===== config.mk =====
export PLATFORM = ihp-sg13g2
export DESIGN_NAME = imem_loader
export DESIGN_NICKNAME = d
export VERILOG_FILES = /design/src/rtl/kira_loader_pkg.sv /design/src/rtl/byte_packer.sv /design/src/rtl/imem_loader.sv
export SDC_FILE = /design/constraint.sdc
export NUM_CORES = 1
export LEC_CHECK = 0
export BUFFER_PORTS_ARGS = -buffer_cell sg13g2_buf_2
export CAP_MARGIN = 25
export CORE_ASPECT_RATIO = 0.8
export CORE_MARGIN = 24
export CORE_UTILIZATION = 25
export CTS_CLUSTER_DIAMETER = 30
export DETAILED_ROUTE_END_ITERATION = 16
export PLACE_DENSITY = 0.5
export SLEW_MARGIN = 20
export SYNTH_ARGS = -nofsm -noshare
export SYNTH_HDL_FRONTEND = slang
export SYNTH_SLANG_ARGS = --single-unit
export TNS_END_PERCENT = 100

===== constraint.sdc =====
create_clock -name clk -period 3.38 [get_ports clk]
set_input_delay 0.169 -clock clk [delete_from_list [all_inputs] [get_ports clk]]
set_output_delay 0.169 -clock clk [all_outputs]
set_load 0.03 [all_outputs]

===== src/rtl/kira_loader_pkg.sv =====
// Shared types and constants for the instruction-memory loader.
//   ldr_state_e : loader FSM states
//   LEN_BYTES   : length-header bytes at the start of a frame
//   WORD_BYTES  : payload bytes per imem word
package kira_loader_pkg;

   typedef enum logic [2:0] {
      IDLE,
      LEN_LO,
      LEN_HI,
      DATA,
      WRITE,
      VERIFY,
      DONE,
      ERR
   } ldr_state_e;

   localparam int LEN_BYTES  = 2;
   localparam int WORD_BYTES = 4;

endpackage


===== src/rtl/byte_packer.sv =====
// Assembles a little-endian byte stream into 32-bit words.
// Ports:
//   clk, rst      clock, synchronous active-high reset
//   clear         drops any partial word (start of a new frame)
//   byte_valid    a payload byte is transferred this cycle
//   byte_data     the payload byte
//   word          {b3,b2,b1,b0}, valid in the cycle the 4th byte arrives
//   word_valid    high in the cycle the 4th byte of a word is transferred
module byte_packer
   import kira_loader_pkg::*;
(
   input  logic        clk,
   input  logic        rst,
   input  logic        clear,
   input  logic        byte_valid,
   input  logic [7:0]  byte_data,
   output logic [31:0] word,
   output logic        word_valid
);

   logic [1:0]  lane;
   logic [23:0] shift;

   // Word is combinational so the loader can register it into the imem
   // port on the same edge that takes the final byte.
   assign word       = {byte_data, shift};
   assign word_valid = byte_valid && (lane == 2'(WORD_BYTES - 1));

   always_ff @(posedge clk) begin
      if (rst || clear) begin
         lane  <= '0;
         shift <= '0;
      end else if (byte_valid) begin
         lane  <= lane + 2'd1;
         shift <= {byte_data, shift[23:8]};
      end
   end

endmodule


===== src/rtl/imem_loader.sv =====
// Instruction-memory loader: takes a length-prefixed little-endian byte
// stream from the host link and writes it as 32-bit words into imem at
// consecutive addresses starting at BASE_ADDR.
// Ports:
//   clk, rst        clock, synchronous active-high reset
//   start           1-cycle pulse, begins a load from IDLE or ERR
//   s_valid/s_ready/s_data   byte stream handshake
//   imem_ena/wea/addra/dina  imem write port (registered)
//   imem_doutb      imem read data, used only for read-back checking
//   busy            high while a load is in progress
//   done            1-cycle pulse on successful completion
//   err             sticky error, cleared by start or rst
//   words_loaded    words written in the current/last load
// Build option: define IMEM_LOADER_VERIFY_EN to read back every word after
// writing it and flag a mismatch as an error.
//
// state  | meaning
// IDLE   | waiting for start
// LEN_LO | taking count[7:0]
// LEN_HI | taking count[15:8], then range check
// DATA   | taking payload bytes
// WRITE  | one-cycle imem write of the assembled word
// VERIFY | one-cycle read-back compare (verify build only)
// DONE   | one-cycle completion pulse
// ERR    | bad length or read-back mismatch; waits for start
module imem_loader
   import kira_loader_pkg::*;
#(
   parameter int ADDR_W    = 12,
   parameter int DEPTH     = 1024,
   parameter int BASE_ADDR = 0
) (
   input  logic              clk,
   input  logic              rst,
   input  logic              start,
   input  logic              s_valid,
   output logic              s_ready,
   input  logic [7:0]        s_data,
   output logic              imem_ena,
   output logic [3:0]        imem_wea,
   output logic [ADDR_W-1:0] imem_addra,
   output logic [31:0]       imem_dina,
   input  logic [31:0]       imem_doutb,
   output logic              busy,
   output logic              done,
   output logic              err,
   output logic [15:0]       words_loaded
);

   localparam int unsigned MAX_WORDS = DEPTH - BASE_ADDR;

   ldr_state_e  state;
   logic [15:0] count;
   logic [15:0] len_full;
   logic [31:0] word;
   logic        word_valid;
   logic        pack_clear;
   logic        pack_valid;

   assign len_full   = {s_data, count[7:0]};
   assign pack_clear = start && (state == IDLE || state == ERR);
   // s_ready is always high in DATA, so a valid byte here is a transfer.
   assign pack_valid = (state == DATA) && s_valid;

`ifndef IMEM_LOADER_VERIFY_EN
   logic unused_doutb;
   assign unused_doutb = ^imem_doutb;
`endif

   byte_packer u_packer (
      .clk        (clk),
      .rst        (rst),
      .clear      (pack_clear),
      .byte_valid (pack_valid),
      .byte_data  (s_data),
      .word       (word),
      .word_valid (word_valid)
   );

   // Outputs are registered: each transition also loads the output values
   // that belong to the state being entered.
   always_ff @(posedge clk) begin
      if (rst) begin
         state        <= IDLE;
         count        <= '0;
         s_ready      <= 1'b0;
         imem_ena     <= 1'b0;
         imem_wea     <= '0;
         imem_addra   <= '0;
         imem_dina    <= '0;
         busy         <= 1'b0;
         done         <= 1'b0;
         err          <= 1'b0;
         words_loaded <= '0;
      end else begin
         done     <= 1'b0;
         imem_ena <= 1'b0;
         imem_wea <= '0;
         case (state)
            IDLE, ERR: begin
               if (start) begin
                  state        <= LEN_LO;
                  s_ready      <= 1'b1;
                  busy         <= 1'b1;
                  err          <= 1'b0;
                  count        <= '0;
                  words_loaded <= '0;
               end
            end
            LEN_LO: begin
               if (s_valid) begin
                  count[7:0] <= s_data;
                  state      <= LEN_HI;
               end
            end
            LEN_HI: begin
               if (s_valid) begin
                  count <= len_full;
                  if (len_full == 16'd0) begin
                     state   <= DONE;
                     s_ready <= 1'b0;
                     done    <= 1'b1;
                  end else if (32'(len_full) > MAX_WORDS) begin
                     state   <= ERR;
                     s_ready <= 1'b0;
                     busy    <= 1'b0;
                     err     <= 1'b1;
                  end else begin
                     state <= DATA;
                  end
               end
            end
            DATA: begin
               if (word_valid) begin
                  state        <= WRITE;
                  s_ready      <= 1'b0;
                  imem_ena     <= 1'b1;
                  imem_wea     <= 4'hF;
                  imem_addra   <= ADDR_W'(BASE_ADDR + int'(words_loaded));
                  imem_dina    <= word;
                  words_loaded <= words_loaded + 16'd1;
               end
            end
            WRITE: begin
`ifdef IMEM_LOADER_VERIFY_EN
               state    <= VERIFY;
               imem_ena <= 1'b1;
`else
               if (words_loaded == count) begin
                  state <= DONE;
                  done  <= 1'b1;
               end else begin
                  state   <= DATA;
                  s_ready <= 1'b1;
               end
`endif
            end
`ifdef IMEM_LOADER_VERIFY_EN
            VERIFY: begin
               // imem_dina still holds the word just written.
               if (imem_doutb != imem_dina) begin
                  state <= ERR;
                  busy  <= 1'b0;
                  err   <= 1'b1;
               end else if (words_loaded == count) begin
                  state <= DONE;
                  done  <= 1'b1;
               end else begin
                  state   <= DATA;
                  s_ready <= 1'b1;
               end
            end
`endif
            DONE: begin
               state <= IDLE;
               busy  <= 1'b0;
            end
            default: begin
               state   <= IDLE;
               s_ready <= 1'b0;
               busy    <= 1'b0;
            end
         endcase
      end
   end

endmodule

Word level (Yosys, flattened, before mapping) --
Index checks and enable logic that the tools add are counted.
Cells by class: add/sub/neg operators 2, $lt $le $gt $ge 1, equality and inequality tests 16, muxes and demuxes 36, bitwise operators 4, reduce and logical (&&, ||, !) cells 22
Operator list (number):
- $mux 16 | 3
- $pmux 16 s2 | 1
- $pmux 8 s3 | 1
- $mux 3 | 7
- $add 16x1->16 const B | 1
- $eq 16x16->1 | 1
- $gt 16x11->1 const B | 1
- $logic_not 16->1 | 1
- $mux 1 | 16
- $pmux 8 s2 | 1
- $pmux 3 s5 | 1
- $ne 2x2->1 const B | 6
- $reduce_and 5->1 | 2
- $eq 3x3->1 const B | 3
- $mux 8 | 1
- $reduce_and 4->1 | 2
- $eq 3x2->1 const B | 2
- $reduce_and 3->1 | 2
- $reduce_and 6->1 | 1
- $reduce_bool 2->1 | 3
- $reduce_or 2->1 | 3
- $pmux 1 s5 | 1
- $mux 4 | 1
- $not 1->1 | 4
- other kinds (12) | 16
Word-level totals: register bits after elaboration 114, bits of input ports 44, output and inout port bits 69, word-level logic and storage cells 95

Logic depth before layout (Yosys ltp) --
Gate-level depths: netlist of the first run.
depth in word-level cells 5, depth in mapped cells 9, gate-level depth less buffers 6

Hierarchy --
Synthesis of the first run repeated with hierarchy kept, for this count alone.
Unflattened totals: cell total of the unflattened synthesis 606, area, all modules 10153.3 um^2
Modules (own cells, without submodules):
- imem_loader | times used 1, cells each 483, area an instance 7818.2 um^2, seq. area each 4115.1 um^2
- byte_packer | times used 1, cells each 123, area an instance 2335.1 um^2, seq. area each 1273.7 um^2

Worst setup path after synthesis of the first run --
OpenSTA, ideal clock, no wires.
path type flip-flop to flip-flop, start point register words_loaded[1], end point register words_loaded[13], arrival 1152 ps, data required time 3255 ps, setup slack 2103 ps, stages on the path, launching flop included 8, buffers on the path 2, path through dfrbpq_1 buf_1 nand4_1 a21oi_2 nand4_1 buf_4 or3_1 a21oi_2
Between the ends: cells in the longest elaborated chain, start to end 3
RTL lines:
- from (decl) | RTL line imem_loader.sv:47 | output logic [15:0] words_loaded
- from (signal assigned) | RTL line imem_loader.sv:141 | words_loaded <= words_loaded + 16'd1;
- $add 16x1->16 | RTL line imem_loader.sv:141
- $mux 16 | RTL line imem_loader.sv:134 | if (word_valid) begin
- $pmux 16 s2 | RTL line imem_loader.sv:99 | case (state)
No other way between the ends. The select of a mux whose other input is x is not followed. A chain may end at the register's enable or synchronous reset.

Worst setup path after layout of the first run --
start point register state[0], end point register imem_addra[8]
Between the ends: cells in the longest elaborated chain, start to end 4
RTL lines:
- from (decl) | RTL line imem_loader.sv:52 | ldr_state_e state;
- from (signal assigned) | RTL line imem_loader.sv:84 | state <= IDLE;
- from (signal assigned) | RTL line imem_loader.sv:102 | state <= LEN_LO;
- from (signal assigned) | RTL line imem_loader.sv:113 | state <= LEN_HI;
- $eq 3x2->1 (*) | RTL line imem_loader.sv:63, imem_loader.sv:99
- $logic_and 1x1->1 | RTL line imem_loader.sv:63 | assign pack_valid = (state == DATA) && s_valid;
- $logic_and 1x1->1 | RTL line byte_packer.sv:27 | assign word_valid = byte_valid && (lane == 2'(WORD_BYTES - 1));
- $reduce_and 2->1 (no source line) (*)
- to (signal assigned) | RTL line imem_loader.sv:139 | imem_addra <= ADDR_W'(BASE_ADDR + int'(words_loaded));
- to (decl) | RTL line imem_loader.sv:41 | output logic [ADDR_W-1:0] imem_addra,
Every way passes the cells marked *; elsewhere a longest branch is shown, timed or not.

==> results.txt, run 1 <==
Total GRT Usage: 0.0472
Simple-gate share of the synthesized area: 0.222
Final wirelength: 21.1 mm
Number of max-cap violations: 0
Critical path class: reg -> reg
Number of global-route vias before repair: 4470
Status: complete, but fails checks
Post_cts resized: 0
DR WL Metal4: 138 um
TritonCTS Buffers: 17
Clock Pin Slew Worst Setup and Hold Paths: 0.03 ns
Fin. max-slew vios: 0
Detailed-routing wirelength on Metal2: 10.5 mm
Antenna-violating nets left: 0
Hold WS: 0.0476 ns
Largest family of logic cells by synthesized area: simple AND/OR/NAND/NOR gates
Fmax: 486 MHz
Largest net degree at the start of global routing: 17
Violated checks: fanout limit
Compound-Gate Fraction of Synth Area: 0.118
Cells on Worst Hold Path: 2
Die area: 60100 sq um
Number of I/O port buffers: 80
WL Metal3: 10.4 mm
Min setup slack post-route: 1.32 ns
Router iterations before antenna repair: 4
R2R setup slack: 1.32 ns
I/O Pins: 113
Hold crit path type: in -> reg
Synth Instances: 589
DP HPWL: 16.4 mm
VDD IR max: 6.96 mV
Post-synthesis mux area share: 0.00375
Register area share after synthesis: 0.556
Fraction of layout cells with a size suffix above 1: 0.130
First-pass GRT wire length: 31.8 mm
Remaining DRCs: 0
CP Capture Type: flip-flop
CP required: 3.56 ns
Setup TNS: 0 ns
Vias per cell: 5.32
P_sw: 654 uW
Worst-margin pin slew: 0.520 ns
Power Density: 281 nW/um^2
Ys Warns: 1
Period utilization: 0.609
PnR Total Power: 3320 uW
Synthesized cell area: 9690 sq um
Vias: 4204
Clock power frac: 0.327
Skew-Pair Late Insertion Delay: 0.30 ns
P_int: 2660 uW
Worst slack, placed: 1.30 ns
Grt ovf: 0
RSZ-0062 raised after global routing: no
XOR/XNOR share of the synthesized area: 0.0450
Period minus WS final: 2.06 ns
Commonest non-fill, non-tap cell in the layout: nand2_1
Most frequent cells in the layout: nand2_1 (164), dfrbpq_1 (110), tiehi (110)
Die height: 224 um
Setup Skew: 0.00231 ns
Max clock buf depth: 2
FF+latch count, synth: 110
Crit path DAT: 2.23 ns
# diodes: 0
Switching Fraction: 0.197
Sink Count: 110
Sequential share of power: 0.557
CTS hold repair buffers: 0
Syn_area_per_cell: 16.4 sq um
Rows: 45
Tapcells: 0
Initial Util: 0.259
H-tree levels: 4
Final Setup Violations: 0
Routability cong.: 0.500
Reg2reg path depth: 10
Util after Layout: 0.316
Core area: 37400 sq um
Routed len/inst: 26.7 um
Die W: 268 um
Nets: 834
Slew margin rel.: 0.793
Unique masters post-synth: 31
Combinational power share: 0.116
R2R Path End: imem_addra[8]$_SDFFE_PP0P_
Final Hold Vio Count: 0
CP startpoint kind: flip-flop
Leak pwr: 1.64 uW
Max-fanout violation count: 1
Maximum fanout along the worst path: 7
Antenna violations before repair: 0
TritonCTS clock tree: built
Root Buffer: buf_8
Area growth, synth to finish: 22.0%
Hold endpoint: imem_addra[11]$_SDFFE_PP0P_
Worst hold start: rst
# Post-CTS Setup Buffers: 0
DRT iter0 DRCs: 134
Worst r2r src: state[0]$_SDFFE_PP0P_
==> kinds of logic after synthesis <==
group           count (synthesis)
other cells                     1
mux                             2
flops                         110
simple gates                  267
buf+inv                        60
compound gates                119
xor+xnor                       30
==> layout make-up <==
type | instances | area [sq um]
Clock buffer | 17 | 749
Clock inverter | 2 | 10.9
Fill cell | 2518 | 25600
Inverter | 6 | 32.7
Multi-Input combinational cell | 418 | 3770
Sequential cell | 110 | 5390
Tie cell | 110 | 798
Timing Repair Buffer | 127 | 1070
==> worst max-delay path, cell delays in order, from the launching register on <==
cell and delay (ns):
dfrbpq_1 0.21, buf_1 0.16, buf_1 0.16, nand2_1 0.15, or2_1 0.19, nor2_1 0.28, buf_1 0.23, buf_1 0.19
buf_1 0.18, nand2_1 0.10, a21oi_1 0.08
==> how the worst max path moves through the flow <==
stage          slack, ns  cells past startpoint                         start                       endpoint
3_5_place_dp        1.30                     10         state[0]$_SDFFE_PP0P_     imem_addra[8]$_SDFFE_PP0P_
6_report            1.32                     10         state[0]$_SDFFE_PP0P_     imem_addra[8]$_SDFFE_PP0P_
2_1_floorplan       2.10                      7  words_loaded[1]$_SDFFE_PP0P_  words_loaded[13]$_SDFFE_PP0P_
4_1_cts             1.30                     10         state[0]$_SDFFE_PP0P_     imem_addra[8]$_SDFFE_PP0P_
3_3_place_gp        1.30                     10         state[0]$_SDFFE_PP0P_     imem_addra[8]$_SDFFE_PP0P_
5_1_grt             1.13                     10         state[0]$_SDFFE_PP0P_     imem_addra[8]$_SDFFE_PP0P_
==> synthesized netlist by cell type <==
cell / count / area share
nand4_1: 8 / 0.0090
a21oi_1: 93 / 0.087
mux2_1: 2 / 0.0037
nor2b_1: 3 / 0.0028
buf_4: 3 / 0.0045
nand2_1: 164 / 0.12
o21ai_1: 12 / 0.011
nor3_1: 8 / 0.0075
a21oi_2: 4 / 0.0060
a22oi_1: 1 / 0.0011
nor2_1: 34 / 0.025
buf_8: 4 / 0.0097
or2_1: 2 / 0.0019
a221oi_1: 4 / 0.0060
buf_1: 40 / 0.030
nand3_1: 18 / 0.017
xnor2_1: 5 / 0.0075
and2_1: 4 / 0.0037
or3_1: 3 / 0.0039
nor2b_2: 1 / 0.0013
nand3b_1: 8 / 0.010
dfrbpq_1: 110 / 0.56
nor4_1: 6 / 0.0067
tiehi: 1 / 0.00075
inv_1: 6 / 0.0034
or4_1: 3 / 0.0045
and3_2: 1 / 0.0013
a21o_1: 5 / 0.0066
xor2_1: 25 / 0.037
nand2b_1: 4 / 0.0037
buf_2: 7 / 0.0066
==> per-layer routing <==
metal   track usage  up-vias  part of all wire
Metal5            0        -                 0
Metal4            0        0            0.0066
Metal3       0.0857       25              0.49
Metal2        0.105     1853              0.50
Metal1            -     2326                 -
==> flip-flops by register name, indices dropped and copies added (netlist names) <==
| signal | cells |
|---|---|
| u_packer.lane | 2 |
| state | 3 |
| count | 16 |
| err | 1 |
| busy | 1 |
| u_packer.shift | 24 |
| done | 1 |
| imem_addra | 12 |
| imem_dina | 32 |
| s_ready | 1 |
| words_loaded | 16 |
| imem_wea | 1 |
==> through the flow <==
step / std cells / area, sq um
final: 790 / 11800
after global routing: 790 / 11800
after CTS: 790 / 11800
after detailed placement: 771 / 11100
after global placement: 771 / 11100
after floorplan: 698 / 10500
==> power by group through the flow <==
| stage | registers, uW | logic, uW | clock network, uW |
|---|---|---|---|
| final | 1850 | 384 | 1090 |
| after floorplan | 1870 | 293 | 0 |
| after detailed placement | 1870 | 378 | 0 |
| after global placement | 1870 | 380 | 0 |
| after CTS | 1850 | 380 | 1120 |
| after global routing | 1850 | 427 | 1160 |
Note: power is estimated with default switching activity, not from simulation.
==> run 2, diff against run 1 <==
--- a/config.mk
+++ b/config.mk
@@ -5,6 +5,7 @@
 export SDC_FILE = /design/constraint.sdc
 export NUM_CORES = 1
 export LEC_CHECK = 0
+export ABC_AREA = 1
 export BUFFER_PORTS_ARGS = -buffer_cell sg13g2_buf_2
 export CAP_MARGIN = 25
 export CORE_ASPECT_RATIO = 0.8
@@ -12,7 +13,7 @@
 export CORE_UTILIZATION = 25
 export CTS_CLUSTER_DIAMETER = 30
 export DETAILED_ROUTE_END_ITERATION = 16
-export PLACE_DENSITY = 0.5
+export PLACE_DENSITY = 0.52
 export SLEW_MARGIN = 20
 export SYNTH_ARGS = -nofsm -noshare
 export SYNTH_HDL_FRONTEND = slang
==> constraint.sdc (replaced) <==
create_clock -name clk -period 1.7 [get_ports clk]
set_input_delay 0.085 -clock clk [delete_from_list [all_inputs] [get_ports clk]]
set_output_delay 0.085 -clock clk [all_outputs]
set_load 0.03 [all_outputs]
==> run 2 against run 1 <==
The run still ends with fanout limit unresolved. Hold slack worse by 0.033 ns. Non-clock buffer count up 3. Clock-buffer cell count unchanged. Register-to-register slack worse by 1.1 ns. First-iteration DRC count up 32%. Clock skew up 0.0025 ns. Final cell count up 1.1%. Maximum frequency up 41%.
==> results.txt, run 2 <==
Status: complete, but fails checks
Violated checks: fanout limit
Tapcells: 0 (unchanged)
First-pass GRT wire length: 30.7 mm (-3.5%)
Final wirelength: 20.0 mm (-4.9%)
Hold endpoint: u_packer.shift[18]$_SDFFE_PP0P_
Fmax: 685 MHz (+41%)
Die W: 263 um (-1.9%)
Critical path class: reg -> reg
Most frequent cells in the layout: dfrbpq_1 (110), tiehi (110), a21oi_1 (91)
H-tree levels: 4 (unchanged)
# diodes: 0 (unchanged)
Core area: 35800 sq um (-4.4%)
Router iterations before antenna repair: 4 (unchanged)
Period minus WS final: 1.46 ns (-0.599 ns)
CP Capture Type: flip-flop
PnR Total Power: 6870 uW (+110%)
Initial Util: 0.259 (-0.000374)
DP HPWL: 16.1 mm (-2.3%)
R2R setup slack: 0.24 ns (-1.08 ns)
Main synth FF type: dfrbpq_1
Area growth, synth to finish: 26.0%
R2R Path End: words_loaded[13]$_SDFFE_PP0P_
Maximum fanout along the worst path: 5 (-2)
Placed insts: 778 (+0.91%)
I/O Pins: 113 (unchanged)
Nets: 843 (+1.1%)
Area after DPL: 10900 sq um (-1.7%)
Routability cong.: 0.502 (+0.38%)
Area contributors post-synth: dfrbpq_1 (58%), a21oi_1 (8.9%), nand2_1 (6.7%)
Register area share after synthesis: 0.582 (+0.0262)
Clock Pin Slew Worst Setup and Hold Paths: 0.03 ns (about the same)
Slew margin rel.: 0.898 (+0.106)
Worst hold start: s_data[2]
Die height: 220 um (-1.8%)
Sink Count: 110 (unchanged)
Unique masters post-synth: 26 (-16%)
Antenna-violating nets left: 0 (unchanged)
Die area: 57900 sq um (-3.6%)
Worst-margin pin slew: 0.255 ns (-0.265 ns)
Worst r2r src: state[0]$_SDFFE_PP0P_
RSZ-0062 raised after global routing: no
Synthesized cell area: 9250 sq um (-4.5%)
Setup Skew: 0.00479 ns (+0.00248 ns)
Setup TNS: 0 ns (unchanged)
Count leader, synth: dfrbpq_1
VDD IR max: 6.97 mV (+0.22%)
Power Density: 589 nW/um^2 (+110%)
Number of global-route vias before repair: 4477 (+0.16%)
Fraction of layout cells with a size suffix above 1: 0.148 (+0.0173)
Synth cell count leaders: dfrbpq_1 (110), a21oi_1 (91), nand2_1 (85)
Layout Cells excl Fill: 799 (+1.1%)
Max-fanout violation count: 1 (unchanged)
Vias: 4214 (+0.24%)
Leak pwr: 1.55 uW (-5.4%)
Yosys top cell by area: dfrbpq_1
Final Setup Violations: 0 (unchanged)
Remaining DRCs: 0 (unchanged)
Number of max-cap violations: 0 (unchanged)
FF+latch count, synth: 110 (unchanged)
Largest register FFs: 32 (unchanged)
Post_cts resized: 0 (unchanged)
Routed len/inst: 25.1 um (-5.9%)
Antenna violations before repair: 0 (unchanged)
TritonCTS clock tree: built
Root Buffer: buf_8
Fin area: 11700 sq um (-1.3%)
Synth Instances: 576 (-2.2%)
Syn_area_per_cell: 16.1 sq um (-2.3%)
Fin. max-slew vios: 0 (unchanged)
Cells on Worst Hold Path: 3 (+1)
Total GRT Usage: 0.0478 (+0.000594)
TritonCTS Buffers: 17 (unchanged)
Largest net degree at the start of global routing: 17 (unchanged)
Grt ovf: 0 (unchanged)
Hold crit path type: in -> reg
DRT iter0 DRCs: 177 (+32%)
Skew-Pair Late Insertion Delay: 0.30 ns (about the same)
Crit path DAT: 1.63 ns (-0.60 ns)
Vias per cell: 5.27 (-0.89%)
Ys Warns: 1 (unchanged)
Period utilization: 0.858 (+0.249)
CP required: 1.87 ns (-1.69 ns)
CP startpoint kind: flip-flop
Top Registers: imem_dina: 32 flops, u_packer.shift: 24 flops
Reg2reg path depth: 10 (unchanged)
Top-area cell type share of the netlist area: 0.582 (+0.0262)
Number of I/O port buffers: 80 (unchanged)
Rows: 44 (-2.2%)
Max clock buf depth: 2 (unchanged)
Final Hold Vio Count: 0 (unchanged)
Top reg by flops: imem_dina
## run 2: area by class of cell
class | instances | area, sq um
clock inverters | 2 | 10.9
fillers | 2394 | 24100
multi-input cells | 361 | 3210
flip-flops and latches | 110 | 5390
tie cells | 110 | 798
clock buffers | 17 | 749
repair buffers | 130 | 1120
inverters | 69 | 385
## run 2: worst max-delay path: stages, from the launching register on
cell,delay [ns]
dfrbpq_1,0.24
nand2_2,0.08
nor2_1,0.13
inv_1,0.09
nand2_2,0.07
nand4_1,0.23
nor4_2,0.24
nand2_2,0.10
inv_1,0.06
nor2_1,0.04
nor3_2,0.06
## run 2: metrics by stage
stage | setup slack (ns) | hold slack (ns) | utilization
after floorplan | 0.331 | 0.184 | -
after global placement | 0.230 | 0.283 | 0.304
after detailed placement | 0.223 | 0.284 | 0.304
final | 0.241 | 0.0148 | 0.326
after CTS | 0.213 | 0.000690 | 0.326
after global routing | 0.0639 | 0.0109 | 0.326
## run 2: logic make-up after synthesis
family | count (synthesis) | synth area share
simple gates | 197 | 0.177
compound gates | 151 | 0.150
flops | 110 | 0.582
buf+inv | 104 | 0.0696
xor+xnor | 13 | 0.0204
other cells | 1 | 0.000784
## run 2: report_power, final
part | total (uW) | switching (uW) | internal (uW)
logic | 1000 | 687 | 312
registers | 3720 | 65.5 | 3660
clock network | 2150 | 736 | 1410
total | 6870 | 1490 | 5380
## run 2: routing by layer
layer	wire length (um)	track usage	vias to the layer above	part of all wire
Metal1	-	-	2315	-
Metal2	9510	0.103	1859	0.47
Metal3	10300	0.0893	40	0.52
Metal4	206	0	0	0.010
Metal5	0	0	-	0
## run 2: worst max-delay path by stage
stage,depth (start not counted),from,slack (ns),to
after floorplan,10,words_loaded[5]$_SDFFE_PP0P_,0.33,words_loaded[14]$_SDFFE_PP0P_
after global placement,8,state[0]$_SDFFE_PP0P_,0.23,imem_dina[30]$_SDFFE_PP0P_
after detailed placement,8,state[0]$_SDFFE_PP0P_,0.22,imem_addra[5]$_SDFFE_PP0P_
after CTS,8,state[0]$_SDFFE_PP0P_,0.21,imem_dina[30]$_SDFFE_PP0P_
after global routing,8,state[0]$_SDFFE_PP0P_,0.06,imem_dina[26]$_SDFFE_PP0P_
final,10,state[0]$_SDFFE_PP0P_,0.24,words_loaded[13]$_SDFFE_PP0P_
## run 2: what timing repair did
item                                   CTS  global route
hold buffers                             2             0
setup buffers                            0             0
endpoints found under the hold margin    2             0
setup endpoints to repair                0             0
==> run 3, diff against run 2 <==
--- a/config.mk
+++ b/config.mk
@@ -10,10 +10,10 @@
 export CAP_MARGIN = 25
 export CORE_ASPECT_RATIO = 0.8
 export CORE_MARGIN = 24
-export CORE_UTILIZATION = 25
+export CORE_UTILIZATION = 50
 export CTS_CLUSTER_DIAMETER = 30
 export DETAILED_ROUTE_END_ITERATION = 16
-export PLACE_DENSITY = 0.52
+export PLACE_DENSITY = 0.86
 export SLEW_MARGIN = 20
 export SYNTH_ARGS = -nofsm -noshare
 export SYNTH_HDL_FRONTEND = slang
==> run 3 against run 2 <==
The run still ends with fanout limit unresolved. Non-clock buffer count shrank 1. Die area shrank 41%. Highest routed layer is now Metal5. Largest power group unchanged. Global-route usage grew 2.8 points. Critical endpoint unchanged.
==> results.txt, run 3 (synthesized netlist as in run 2, its figures left out) <==
Maximum fanout along the worst path: 5 (unchanged)
TritonCTS Buffers: 17 (unchanged)
Reg2reg path depth: 10 (unchanged)
Fin area: 11700 sq um (about the same)
Largest register FFs: 32 (unchanged)
Top Registers: imem_dina: 32 flops, u_packer.shift: 24 flops
Top reg by flops: imem_dina
Cells on Worst Hold Path: 3 (unchanged)
# Post-CTS Setup Buffers: 0 (unchanged)
Setup TNS: 0 ns (unchanged)
Fin. max-slew vios: 0 (unchanged)
VDD IR max: 10.3 mV (+48%)
Slew margin rel.: 0.884 (-0.0148)
Core area: 17800 sq um (-50%)
Routability cong.: 0.520 (+3.6%)
Worst r2r src: state[1]$_SDFFE_PP0P_
Critical path class: reg -> reg
Antenna-violating nets left: 0 (unchanged)
Setup Skew: 0.00324 ns (-0.00155 ns)
Status: complete, but fails checks
Number of I/O port buffers: 80 (unchanged)
Die height: 170 um (-23%)
DP HPWL: 14.7 mm (-8.3%)
Post_cts resized: 0 (unchanged)
Period utilization: 0.889 (+0.0311)
CP required: 1.86 ns (about the same)
R2R Path End: words_loaded[13]$_SDFFE_PP0P_
Rows: 31 (-30%)
I/O Pins: 113 (unchanged)
Final wirelength: 18.6 mm (-7.0%)
Hold WS: 0.0132 ns (-0.00158 ns)
Tapcells: 0 (unchanged)
Remaining DRCs: 0 (unchanged)
H-tree levels: 4 (unchanged)
Crit path from: state[1]$_SDFFE_PP0P_
R2R setup slack: 0.19 ns (-0.05 ns)
Fmax: 661 MHz (-3.5%)
Final Hold Vio Count: 0 (unchanged)
Fraction of layout cells with a size suffix above 1: 0.150 (+0.00269)
Area after DPL: 10900 sq um (about the same)
Initial Util: 0.521 (+0.262)
Die area: 33900 sq um (-41%)
Period minus WS final: 1.51 ns (+0.0529 ns)
PnR Total Power: 6880 uW (+0.17%)
DRT iter0 DRCs: 239 (+35%)
Max-fanout violation count: 1 (unchanged)
Root Buffer: buf_8
Leak pwr: 0.447 uW (-71%)
Max clock buf depth: 2 (unchanged)
Final Setup Violations: 0 (unchanged)
Total GRT Usage: 0.0761 (+0.0283)
# diodes: 0 (unchanged)
Die W: 200 um (-24%)
Fillers: 871 (-64%)
Worst-margin pin slew: 0.292 ns (+0.0371 ns)
Grt ovf: 0 (unchanged)
Vias per cell: 5.52 (+4.6%)
Largest net degree at the start of global routing: 17 (unchanged)
Area growth, synth to finish: 26.0% (about the same)
First-pass GRT wire length: 29.7 mm (-3.1%)
Util after Layout: 0.656 (+0.330)
CP Capture Type: flip-flop
Vias: 4404 (+4.5%)
Sink Count: 110 (unchanged)
RSZ-0062 raised after global routing: no
TritonCTS clock tree: built
Crit path DAT: 1.67 ns (+0.04 ns)
Nets: 842 (-0.12%)
Hold crit path type: in -> reg
Routed len/inst: 23.4 um (-6.9%)
Router iterations before antenna repair: 4 (unchanged)
Skew-Pair Late Insertion Delay: 0.30 ns (about the same)
Violated checks: fanout limit
Number of global-route vias before repair: 4548 (+1.6%)
Antenna violations before repair: 0 (unchanged)
Clock Pin Slew Worst Setup and Hold Paths: 0.03 ns (about the same)
Number of max-cap violations: 0 (unchanged)
Critical Path Sink: words_loaded[13]$_SDFFE_PP0P_
Most frequent cells in the layout: dfrbpq_1 (110), tiehi (110), a21oi_1 (91)
Power Density: 591 nW/um^2 (+0.20%)
CP startpoint kind: flip-flop
## run 3: layout make-up
cell class | count | area [sq um] | area share
Tie cell | 110 | 798 | 0.0685
Timing Repair Buffer | 129 | 1110 | 0.0954
Clock inverter | 2 | 10.9 | 0.000934
Inverter | 69 | 385 | 0.0330
Clock buffer | 17 | 749 | 0.0643
Multi-Input combinational cell | 361 | 3210 | 0.276
Sequential cell | 110 | 5390 | 0.462
## run 3: repair_timing
item	in CTS	in global routing
hold buffers	2	0
endpoints found under the setup margin	0	0
hold endpoints to repair	5	0
## run 3: metrics by stage
stage / setup slack (ns) / instances
2_1_floorplan: 0.331 / 685
3_3_place_gp: 0.262 / 777
3_5_place_dp: 0.197 / 777
4_1_cts: 0.185 / 798
5_1_grt: 0.00892 / 798
6_report: 0.188 / 798
## run 3: worst min-delay path by stage
stage                                      endpoint  slack, ns                      startpoint
floorplan                imem_dina[31]$_SDFFE_PP0P_       0.18                       s_data[7]
global placement          imem_dina[0]$_SDFFE_PP0P_       0.28  u_packer.shift[0]$_SDFFE_PP0P_
detailed placement        imem_dina[7]$_SDFFE_PP0P_       0.28  u_packer.shift[7]$_SDFFE_PP0P_
CTS                 u_packer.shift[18]$_SDFFE_PP0P_     0.0005                       s_data[2]
global route                  count[2]$_SDFFE_PP0P_      0.009                       s_data[2]
finish              u_packer.shift[18]$_SDFFE_PP0P_       0.01                       s_data[2]
## run 3: power breakdown
part,switching (uW),total (uW),internal [uW]
Sequential,69.1,3730,3660
Clock,713,2130,1410
Combinational,725,1030,308
## run 3: critical path: stages (launching register included)
cell,delay [ns]
dfrbpq_1,0.24
nand2_2,0.09
nor2_1,0.12
inv_1,0.08
nand2_2,0.07
nand4_1,0.26
nor4_2,0.25
nand2_2,0.10
inv_1,0.06
nor2_1,0.05
nor3_2,0.07
## run 3: layer usage
| layer | vias to the layer above | global-route usage | wire length, um |
|---|---|---|---|
| Metal4 | 4 | 0.00327 | 547 |
| Metal5 | - | 0 | 12 |
| Metal2 | 1961 | 0.182 | 9530 |
| Metal1 | 2314 | - | - |
| Metal3 | 125 | 0.126 | 8550 |
